--- src/rtl/if_fetch_unit.sv ---
// if_fetch_unit: instruction fetch with req/gnt/rvalid memory handshake and IF/ID register.
// At most one request outstanding; responses killed by branch/jump or reset are dropped.
module if_fetch_unit #(
    parameter logic [31:0] NOP_INSTR = 32'h0000_0000,
    parameter int          CNT_W     = 32
) (
    input  logic             clk,
    input  logic             rst,
    input  logic             halt,
    input  logic             pc_bj,
    input  logic             nop_lock_id,
    input  logic [31:0]      pc_in,
    output logic             imem_req,
    output logic [31:0]      imem_addr,
    input  logic             imem_gnt,
    input  logic             imem_rvalid,
    input  logic [31:0]      imem_rdata,
    output logic [31:0]      pc_if_id,
    output logic [31:0]      instr_if_id,
    output logic             valid_if_id,
    output logic             fetch_busy,
    output logic [CNT_W-1:0] fetch_count
);
    typedef enum logic [1:0] {IDLE, REQ_WAIT, HOLD} state_t;

    state_t      state;
    logic [31:0] req_pc, pend_pc, pend_instr;
    logic        kill;
    logic        take, deliver, freeze;
    logic [31:0] d_pc, d_instr;

    always_comb begin
        imem_req   = (state == IDLE) & ~halt & ~rst;
        imem_addr  = imem_req ? pc_in : '0;
        fetch_busy = (state != IDLE) | (imem_req & ~imem_gnt);
        take       = ~halt & ~nop_lock_id & ~pc_bj;
        deliver    = take & ((state == REQ_WAIT & imem_rvalid & ~kill) | state == HOLD);
        d_pc       = state == HOLD ? pend_pc : req_pc;
        d_instr    = state == HOLD ? pend_instr : imem_rdata;
        // a branch overrides an ID stall so the wrong-path instruction is squashed
        freeze     = halt | (nop_lock_id & ~pc_bj);
    end

    always_ff @(posedge clk or posedge rst) begin
        if (rst) begin
            state       <= IDLE;
            req_pc      <= '0;
            pend_pc     <= '0;
            pend_instr  <= '0;
            kill        <= 1'b0;
            pc_if_id    <= '0;
            instr_if_id <= NOP_INSTR;
            valid_if_id <= 1'b0;
            fetch_count <= '0;
        end else begin
            if (deliver) begin
                pc_if_id    <= d_pc;
                instr_if_id <= d_instr;
                valid_if_id <= 1'b1;
                fetch_count <= fetch_count + CNT_W'(1);
            end else if (!freeze) begin
                instr_if_id <= NOP_INSTR;
                valid_if_id <= 1'b0;
            end
            case (state)
                IDLE: if (imem_req && imem_gnt) begin
                    req_pc <= pc_in;
                    kill   <= pc_bj;
                    state  <= REQ_WAIT;
                end
                REQ_WAIT: if (imem_rvalid) begin
                    kill <= 1'b0;
                    if (kill || pc_bj || take) state <= IDLE;
                    else begin
                        pend_pc    <= req_pc;
                        pend_instr <= imem_rdata;
                        state      <= HOLD;
                    end
                end else if (pc_bj) kill <= 1'b1;
                HOLD: if (!halt && (pc_bj || !nop_lock_id)) state <= IDLE;
                default: state <= IDLE;
            endcase
        end
    end
endmodule

--- config.mk ---
export PLATFORM = ihp-sg13g2
export DESIGN_NAME = if_fetch_unit
export DESIGN_NICKNAME = d
export VERILOG_FILES = /design/src/rtl/if_fetch_unit.sv
export SDC_FILE = /design/constraint.sdc
export NUM_CORES = 1
export LEC_CHECK = 0
export ABC_AREA = 1
export BUFFER_PORTS_ARGS = -buffer_cell sg13g2_buf_1
export CAP_MARGIN = 20
export CORE_UTILIZATION = 49
export DETAILED_ROUTE_END_ITERATION = 8
export PLACE_DENSITY = 0.77
export SYNTH_ARGS = -nofsm -noshare
export SYNTH_HDL_FRONTEND = slang
export SYNTH_SLANG_ARGS = --single-unit
--- constraint.sdc ---
create_clock -name clk -period 4.7 [get_ports clk]
set_input_delay 0.94 -clock clk [delete_from_list [all_inputs] [get_ports clk]]
set_output_delay 0.94 -clock clk [all_outputs]
set_load 0.05 [all_outputs]
==> impl_metrics.toml, run 1 <==
[run_status]
status = "complete, but fails checks"
violated_checks = "fanout limit"

[sta]
fin_skew_ps = 16.5
final.min_clock_period_ps = 3160
timing.max_slew.rel_slack_pct = 84.6
setup_viol = 0
tns_ps = 0
drv_fanout = 1
final.period_utilization_pct = 67.2
tightestPinTransition_ps = 385
report.final.slew_viol_count = 0
final_hold_viols = 0
setup_repair_after_global_routing_missed_its_margin = "no"
maxClockFrequency_mhz = 317

[cts]
cts-root-to-sink-buffers = 3
tritoncts_num_sinks = 196
cts_root_buf = "buf_8"
number_of_buffers_inserted_by_post_cts_setup_repair = 0
tritoncts = "done"
worst_skew_pair.late_latency_ps = 380
cts-buffers-inserted = 49
cts-resized-gates = 0
htree_levels = 5
clkTransAtPathRegs_ps = 30
cts_hold_repair.buffers = 0

[worst_setup_path]
worst_ep_arrival_time_ps = 2220
end_kind = "primary output"
setup.worst_path.class = "in -> out"
crit_path_max_fanout = 8
data_required_time_at_the_worst_endpoint_ps = 3760
timing.critical_path.from_type = "primary input"

[placement]
io_buffer_count = 201
place.detailed.hpwl_um = 23300
place_inst = 1246
routabilityCongestion = 0.568

[synthesis]
synth_seq_cells = 196
syn_area_per_cell_um2 = 16.0
main_combinational_cell_family_by_area_after_synthesis = "simple AND/OR/NAND/NOR gates"
syn_nets = 1064
synth.cell_area_um2 = 15900
compound_gate_fraction_of_synth_area_pct = 13.9
synthMuxAreaShare_pct = 0
synth_cell_type_count = 22
ys_warn_count = 1
ys_seq_area_share_pct = 60.4
synthCells = 993
synthSimpleGateAreaFrac_pct = 16.2
synthXorXnorAreaFrac_pct = 2.01

[power]
power_density_nw_per_um2 = 280
total_power_mw = 5.40
p_leak_nw = 900
vdd_drop_max_mv = 4.09

[floorplanning]
tap_cells = 0
floorplan.die_area_um2 = 46300
fp-row-count = 47
num_io_pins = 202
chipWidth_um = 215
die_h_um = 215
floorplan.initialDensity_pct = 49.8
core-area_um2 = 31900

[finish]
relative_area_change_from_synthesis_to_final_layout_pct = 21.1
layoutNonFillerInstCount = 1299
finalNetCount = 1368
layout.core_utilization_pct = 60.4
layout-drive-gt1-share_pct = 4.46
multi_input_area_um2 = 5110
antenna-diode-count = 0
ff_latch_area_um2 = 9600
fill_cells = 1687

[global_route]
gr-usage-all-layers_pct = 8.52
grt_max_degree = 17
first_global_vias = 7298
grt_overflow = 0
grt_first_pass_wirelength_um = 46800
grt_antenna_before_repair = 0

[route]
detail-route-antenna-nets = 0
dr_wl_metal3_um = 13100
drt-initial-drc-count = 291
viasPerCell = 5.48
avgRoutedWirePerCell_um = 22.8
drt_pre_antenna_iters = 4
metal2Wirelength_um = 16100
dr_total_vias = 7123
drt-total-wl_um = 29600
routed.top_layer = "Metal4"
drc_errors = 0
metal4RoutedLength_um = 432

[hold_path]
min_path_type = "reg -> reg"

[run]
max_cap_viol_count = 0
stage by stage:
stage / worst slack [ps] / hold slack (ps) / area [µm²]
floorplan: 228 / 266 / 15900
global placement: 1620 / 274 / 17700
detailed placement: 1550 / 280 / 17700
CTS: 1540 / 290 / 19300
global route: 1420 / 300 / 19300
finish: 1540 / 287 / 19300
per-layer routing:
metal / up-vias / GRT usage (%)
Metal2: 3133 / 21.6
Metal4: 0 / 0
Metal1: 3892 / -
Metal5: - / 0
Metal3: 98 / 13.3
final timing paths:
path / cells after the start / endpoint / startpoint / slack (ps)
min in group asynchronous: 2 / pc_if_id[31] / rst / 920
worst max-delay path: 9 / imem_addr[13] / halt / 1540
worst min-delay path: 2 / pend_pc[20] / pend_pc[20] / 290
worst min register to register: 2 / pend_pc[20] / pend_pc[20] / 290
worst max register to register: 11 / pc_if_id[11] / state[1] / 2600
max in group asynchronous: 7 / fetch_count[10] / rst / 2700
critical path: stages:
cell and delay [ps]:
buf_1 70, nor2_1 70, nand2_1 160, buf_1 190, buf_1 170, buf_1 150, buf_1 150, nor2_1 80
buf_1 220
cell usage in the layout (no fill, tap or decap):
master / netlist / routed
nor2_1: 146 / 146
nor2b_1: 16 / 16
nand2_1: 115 / 115
nor4_1: 1 / 1
buf_8: 0 / 33
nand2b_1: 22 / 22
xnor2_1: 20 / 20
nor2_2: 1 / 1
a21oi_2: 1 / 1
a21oi_1: 98 / 98
nand4_1: 2 / 2
xor2_1: 2 / 2
inv_2: 1 / 1
nor3_1: 9 / 9
dfrbpq_1: 196 / 196
inv_1: 144 / 148
nand2_2: 4 / 4
nor3_2: 2 / 2
buf_16: 0 / 16
nand3b_1: 1 / 1
nand3_1: 14 / 14
buf_1: 53 / 307
o21ai_1: 144 / 144
final cells by class:
cell class | count | share of cell area, %
Sequential cell | 196 | 49.9
Inverter | 145 | 4.11
Multi-Input combinational cell | 598 | 26.5
Clock buffer | 49 | 7.81
Timing Repair Buffer | 307 | 11.6
Clock inverter | 4 | 0.113
Yosys cell counts (all sizes together):
| cell | n | area, µm² |
|---|---|---|
| xnor2 | 20 | 290 |
| nor2b | 16 | 145 |
| nand3 | 14 | 127 |
| o21ai | 144 | 1310 |
| nand3b | 1 | 12.7 |
| xor2 | 2 | 29.0 |
| nand4 | 2 | 21.8 |
| nand2 | 119 | 878 |
| nand2b | 22 | 200 |
| inv | 145 | 791 |
| nor4 | 1 | 10.9 |
| dfrbpq | 196 | 9600 |
| nor2 | 147 | 1070 |
| a21oi | 99 | 904 |
| nor3 | 11 | 114 |
| buf | 54 | 394 |
sequential cells by signal, summed over array words and instances, names as in the netlist:
register and count:
pc_if_id 32, pend_instr 32, fetch_count 32, valid_if_id 1, state 2, pend_pc 32
kill 1, instr_if_id 32, req_pc 32
kinds of logic after synthesis:
logic type / Yosys count
DFF: 196
xor gates and xnor gates: 22
AOI/OAI and AO/OA: 243
buffers and inverters: 199
and+or+nand+nor: 333
where the power goes:
group          internal [mW]  total, mW  switching (mW)
registers               2.90       3.05           0.153
clock network           1.01       1.51           0.497
logic                  0.250      0.838           0.588
total                   4.16       5.40            1.24
Note: power is estimated with default switching activity, not from simulation.
==> run 2: changes to the inputs <==
--- a/config.mk
+++ b/config.mk
@@ -8,9 +8,9 @@
 export ABC_AREA = 1
 export BUFFER_PORTS_ARGS = -buffer_cell sg13g2_buf_1
 export CAP_MARGIN = 20
-export CORE_UTILIZATION = 49
+export CORE_UTILIZATION = 55
 export DETAILED_ROUTE_END_ITERATION = 8
-export PLACE_DENSITY = 0.77
+export PLACE_DENSITY = 0.82
 export SYNTH_ARGS = -nofsm -noshare
 export SYNTH_HDL_FRONTEND = slang
 export SYNTH_SLANG_ARGS = --single-unit
==> constraint.sdc (replaced) <==
create_clock -name clk -period 3 [get_ports clk]
set_input_delay 0.6 -clock clk [delete_from_list [all_inputs] [get_ports clk]]
set_output_delay 0.6 -clock clk [all_outputs]
set_load 0.05 [all_outputs]
==> run 2 against run 1 <==
Effect of this change:
- the flow still finishes with violations (fanout limit)
- routed wire length increased by 2.5%
- combinational power is 58% higher
- non-clock buffer count increased by 2
- critical path depth is 3 lower
- power is 57% higher
- count of clock-buffer cells in the layout unchanged
- register-to-register slack got worse by 1300 ps
- sequential share of layout area hardly changed
- critical path type is now reg -> out
==> impl_metrics.toml, run 2 (same netlist as run 1, synthesis figures left out) <==
[hold_path]
hold_start = "fetch_count[31]"
timing.hold.worst_endpoint = "fetch_count[31]"
depth_of_the_worst_hold_timing_path = 1
min_path_type = "reg -> reg"

[route]
avgRoutedWirePerCell_um = 23.3
drc_errors = 0
dr_total_vias = 7199
drt-total-wl_um = 30300
dr_wl_metal3_um = 13400
viasPerCell = 5.53
drt_pre_antenna_iters = 5
metal2Wirelength_um = 16300
metal4RoutedLength_um = 604
detail-route-antenna-nets = 0
drt-initial-drc-count = 329

[sta]
final.period_utilization_pct = 72.4
tns_ps = 0
final.min_clock_period_ps = 2170
setup_repair_after_global_routing_missed_its_margin = "no"
report.final.slew_viol_count = 0
timing.max_slew.rel_slack_pct = 84.8
maxClockFrequency_mhz = 461
setup_viol = 0
drv_fanout = 1
fin_skew_ps = 8.84
final_hold_viols = 0
tightestPinTransition_ps = 381

[floorplanning]
floorplan.initialDensity_pct = 56.4
die_h_um = 205
core-area_um2 = 28200
num_io_pins = 202
floorplan.die_area_um2 = 42000
tap_cells = 0
chipWidth_um = 205
fp-row-count = 44

[cts]
number_of_buffers_inserted_by_post_cts_setup_repair = 0
tritoncts_num_sinks = 196
htree_levels = 5
cts-buffers-inserted = 49
cts_hold_repair.buffers = 0
cts-resized-gates = 0
clkTransAtPathRegs_ps = 30
cts-root-to-sink-buffers = 3
worst_skew_pair.late_latency_ps = 380
tritoncts = "done"
cts_root_buf = "buf_8"

[power]
cell_internal_pwr_mw = 6.52
switching_share_pct = 23.0
p_leak_nw = 681
total_switching_power_mw = 1.95
power_density_nw_per_um2 = 439
power.combinational.fraction_pct = 15.6
vdd_drop_max_mv = 6.33
power.share.sequential_pct = 56.5
clock_power_share_pct = 27.9

[global_route]
grt_first_pass_wirelength_um = 47900
grt_antenna_before_repair = 0
grt_overflow = 0
grt_busiest_layer = "Metal2"
grt_util_metal2_pct = 24.4
first_global_vias = 7498
grt_use_metal3_pct = 15.4
grt_use_metal4_pct = 0
grt_max_degree = 17
gr-usage-all-layers_pct = 9.69

[worst_setup_path]
critical_path.n_buffers_inverters = 3
crit_path_cell_trace = "nor2_1 > nand2_1 > buf_1 > buf_1 > nor2_1 > buf_1"
rr_worst_depth = 10
crit_slowest_cell = "nand2_1"
critical_path.top_delay_family = "buffers and inverters"
worst_ep_arrival_time_ps = 1570
crit_path_max_fanout = 8
data_required_time_at_the_worst_endpoint_ps = 2400
slowest_delay_ps = 220
timing.critical_path.from_type = "register"
end_kind = "primary output"
worst_r2r_startpoint = "state[1]"
r2r_setup_slack_ps = 1330
worst_r2r_endpoint = "instr_if_id[15]"
setup.worst_path.class = "reg -> out"
critical_path.most_common_cell = "buf_1"

[placement]
routabilityCongestion = 0.575
place.detailed.hpwl_um = 23400
place_area_um2 = 17700
io_buffer_count = 201

[finish]
layout-drive-gt1-share_pct = 4.53
antenna-diode-count = 0
relative_area_change_from_synthesis_to_final_layout_pct = 21.2
most-common-layout-cells = "buf_1 (309), dfrbpq_1 (196), inv_1 (147)"
fin_area_um2 = 19300
fill_cells = 1326
layout_commonest_cell = "buf_1"
finalNetCount = 1370

[run_status]
violated_checks = "fanout limit"
status = "complete, but fails checks"

[run]
max_cap_viol_count = 0
run 2: worst max path at each step:
stage,from,endpoint,slack (ps),cells after the start
2_1_floorplan,rst,fetch_count[0],500,1
3_3_place_gp,halt,imem_addr[14],900,7
3_5_place_dp,halt,imem_addr[17],840,7
4_1_cts,state[1],imem_addr[17],800,6
5_1_grt,state[1],imem_addr[19],670,6
6_report,state[1],imem_addr[15],830,6
run 2: final cells by class:
type | instances | area (µm²) | share of cell area [%]
Timing Repair Buffer | 309 | 2240 | 11.6
Clock buffer | 49 | 1500 | 7.80
Multi-Input combinational cell | 598 | 5110 | 26.5
Sequential cell | 196 | 9600 | 49.8
Clock inverter | 4 | 21.8 | 0.113
Inverter | 145 | 793 | 4.11
run 2: per-layer routing:
metal   vias up  share of wire, %
Metal1     3907                 -
Metal2     3190                54
Metal3      102                44
Metal4        0               2.0
Metal5        -                 0
run 2: per-stage QoR:
step / total power [mW] / std cells / utilization [%] / hold slack [ps] / setup WS [ps]
floorplan: 5.73 / 993 / - / 266 / 504
global placement: 6.08 / 1248 / 63.0 / 275 / 897
detailed placement: 6.13 / 1248 / 63.0 / 272 / 844
CTS: 8.51 / 1301 / 68.4 / 280 / 801
global route: 8.78 / 1301 / 68.4 / 284 / 670
finish: 8.47 / 1301 / 68.4 / 279 / 829
run 2: power by group through the flow:
| stage | Combinational (mW) | Clock, mW | Sequential, mW |
|---|---|---|---|
| floorplan | 0.579 | 0 | 5.16 |
| global placement | 1.29 | 0 | 4.79 |
| detailed placement | 1.32 | 0 | 4.81 |
| CTS | 1.33 | 2.39 | 4.79 |
| global route | 1.45 | 2.49 | 4.84 |
| finish | 1.32 | 2.37 | 4.78 |
==> run 3: changes to the inputs <==
--- a/config.mk
+++ b/config.mk
@@ -5,12 +5,12 @@
 export SDC_FILE = /design/constraint.sdc
 export NUM_CORES = 1
 export LEC_CHECK = 0
-export ABC_AREA = 1
+export ABC_AREA = 0
 export BUFFER_PORTS_ARGS = -buffer_cell sg13g2_buf_1
 export CAP_MARGIN = 20
-export CORE_UTILIZATION = 55
+export CORE_UTILIZATION = 49
 export DETAILED_ROUTE_END_ITERATION = 8
-export PLACE_DENSITY = 0.82
+export PLACE_DENSITY = 0.78
 export SYNTH_ARGS = -nofsm -noshare
 export SYNTH_HDL_FRONTEND = slang
 export SYNTH_SLANG_ARGS = --single-unit
==> constraint.sdc (replaced) <==
create_clock -name clk -period 1.9 [get_ports clk]
set_input_delay 0.38 -clock clk [delete_from_list [all_inputs] [get_ports clk]]
set_output_delay 0.38 -clock clk [all_outputs]
set_load 0.05 [all_outputs]
==> run 3 against run 2 <==
Effect of this change:
- largest cell class unchanged
- critical path depth is the same
- power grew 54%
- cell count shrank 28%
- the run still ends with fanout limit unresolved
- critical path type unchanged
==> impl_metrics.toml, run 3 <==
[placement]
dpl_worst_slack_ps = 116
io_buffer_count = 201
place_area_um2 = 18000
place_inst = 887
place.detailed.hpwl_um = 21900
routabilityCongestion = 0.568

[route]
viasPerCell = 5.96
dr_total_vias = 5607
drt-total-wl_um = 28000
drc_errors = 0
drt_pre_antenna_iters = 4
avgRoutedWirePerCell_um = 29.8
detail-route-antenna-nets = 0
drt-initial-drc-count = 195

[floorplanning]
tap_cells = 0
num_io_pins = 202
die_h_um = 214
chipWidth_um = 214
floorplan.die_area_um2 = 45700
core-area_um2 = 31000
floorplan.initialDensity_pct = 50.5
fp-row-count = 46

[synthesis]
post_synth_main_area_contributors = "dfrbpq_1 (61%), mux2_1 (22%), xnor2_1 (2.5%), a22oi_1 (2.2%), and2_1 (2.2%)"
synthCells = 633
synthDominantCellAreaShare_pct = 61.4
leading_post_synthesis_cells_by_instance_count = "dfrbpq_1 (196), mux2_1 (193), and2_1 (38)"
syn_nets = 704
syn_area_per_cell_um2 = 24.7
ys_seq_area_share_pct = 61.4
main_combinational_cell_family_by_area_after_synthesis = "multiplexers"
synth.cell_area_um2 = 15600
synthSimpleGateAreaFrac_pct = 6.45
synth_cell_type_count = 30
synthMuxAreaShare_pct = 22.4
ys_warn_count = 1
synthXorXnorAreaFrac_pct = 2.97
compound_gate_fraction_of_synth_area_pct = 2.61
synth_ff_type = "dfrbpq_1"
library_cell_with_the_largest_summed_area_after_synthesis = "dfrbpq_1"
yosys.cell_count.top_type = "dfrbpq_1"
synth_seq_cells = 196

[worst_setup_path]
worst_r2r_endpoint = "pend_instr[5]"
timing.critical_path.to = "imem_addr[17]"
timing.critical_path.from_type = "register"
worst_ep_arrival_time_ps = 1400
crit_path_max_fanout = 8
end_kind = "primary output"
worst_r2r_startpoint = "state[0]"
rr_worst_depth = 6
setup.worst_path.class = "reg -> out"
r2r_setup_slack_ps = 360
startpoint = "state[0]"
data_required_time_at_the_worst_endpoint_ps = 1520

[finish]
relative_area_change_from_synthesis_to_final_layout_pct = 25.1
layout-drive-gt1-share_pct = 13.0
finalNetCount = 1010
layoutNonFillerInstCount = 941
most-common-layout-cells = "buf_1 (231), dfrbpq_1 (195), mux2_1 (193)"
layout_commonest_cell = "buf_1"
antenna-diode-count = 0
fin_area_um2 = 19600
layout.core_utilization_pct = 63.2

[power]
total_switching_power_mw = 2.61
clock_power_share_pct = 28.5
vdd_drop_max_mv = 20.2
power.share.sequential_pct = 57.2
cell_internal_pwr_mw = 10.4
power_density_nw_per_um2 = 666
p_leak_nw = 886
total_power_mw = 13.0
switching_share_pct = 20.0
power.combinational.fraction_pct = 14.3

[cts]
worst_skew_pair.late_latency_ps = 370
cts-buffers-inserted = 49
tritoncts_num_sinks = 196
cts_root_buf = "buf_8"
tritoncts = "done"
clkTransAtPathRegs_ps = 30
cts-root-to-sink-buffers = 3
htree_levels = 5

[global_route]
grt_first_pass_wirelength_um = 43300
grt_overflow = 0
grt_max_degree = 17
grt_antenna_before_repair = 0
first_global_vias = 6158
gr-usage-all-layers_pct = 8.22

[sta]
final_hold_viols = 0
drv_fanout = 1
maxClockFrequency_mhz = 563
worst_slack_ps = 122
setup_repair_after_global_routing_missed_its_margin = "no"
tns_ps = 0
hold-worst-slack_ps = 210
timing.max_slew.rel_slack_pct = 86.3
report.final.slew_viol_count = 0
final.min_clock_period_ps = 1780
setup_viol = 0
tightestPinTransition_ps = 344
final.period_utilization_pct = 93.6
fin_skew_ps = 6.47

[run]
max_cap_viol_count = 0

[run_status]
violated_checks = "fanout limit"
status = "complete, but fails checks"

[hold_path]
min_path_type = "in -> reg"
-- run 3: cell count changes in the layout (fill, tap and decap cells not counted), moves of 15 or more --
cell	change
o21ai_1	-143
nand2_1	-101
a21oi_1	-98
and2_1	+38
buf_2	+15
nor2_1	-140
mux2_1	+193
nand2b_1	-20
a22oi_1	+32
inv_1	-109
buf_1	-78
buf_8	+39
-- run 3: layout make-up --
class                   instances  area [µm²]
clock buffers                  49        1500
clock inverters                 4        21.8
fillers                      1396       11400
inverters                      35         196
multi-input cells             364        5400
flip-flops and latches        196        9600
repair buffers                293        2850
-- run 3: how the worst min path moves through the flow --
| stage | start | endpoint | slack [ps] | cells after the start |
|---|---|---|---|---|
| 6_report | pc_in[15] | req_pc[15] | 210 | 2 |
| 5_1_grt | imem_rdata[6] | pend_instr[6] | 170 | 2 |
| 4_1_cts | pc_in[15] | req_pc[15] | 180 | 2 |
| 3_5_place_dp | fetch_count[31] | fetch_count[31] | 270 | 1 |
| 3_3_place_gp | fetch_count[31] | fetch_count[31] | 270 | 1 |
| 2_1_floorplan | pend_instr[28] | pend_instr[28] | 300 | 1 |
-- run 3: worst max-delay path, stage by stage, from the launching register on --
cell	delay, ps
dfrbpq_1	230
nor4_2	160
buf_4	160
buf_2	120
buf_2	130
and2_1	130
buf_8	90
-- run 3: power by group through the flow --
stage	Clock, mW	Sequential (mW)	Combinational, mW
2_1_floorplan	0	7.87	0.912
3_3_place_gp	0	7.48	1.85
3_5_place_dp	0	7.50	1.87
4_1_cts	3.76	7.46	1.88
5_1_grt	3.92	7.54	1.98
6_report	3.72	7.45	1.86
-- run 3: timing repair --
item | 4_1_cts | 5_1_grt
gates resized for setup | 0 | 4
hold buffers | 0 | 0
setup endpoints to repair | 0 | 15
setup buffers | 0 | 1
-- run 3: cell families (layout without fill, tap and decap cells) --
| family | count (synthesis) | count (layout) |
|---|---|---|
| compound gates | 37 | 37 |
| mux | 193 | 193 |
| flops | 196 | 196 |
| simple gates | 102 | 102 |
| xor+xnor | 32 | 32 |
| buf+inv | 73 | 381 |
-- run 3: layer usage --
metal | vias to the layer above | GRT usage (%) | wire [µm]
Metal5 | - | 0 | 0
Metal4 | 0 | 0 | 202
Metal3 | 40 | 13.8 | 13000
Metal2 | 2569 | 19.7 | 14800
Metal1 | 2998 | - | -
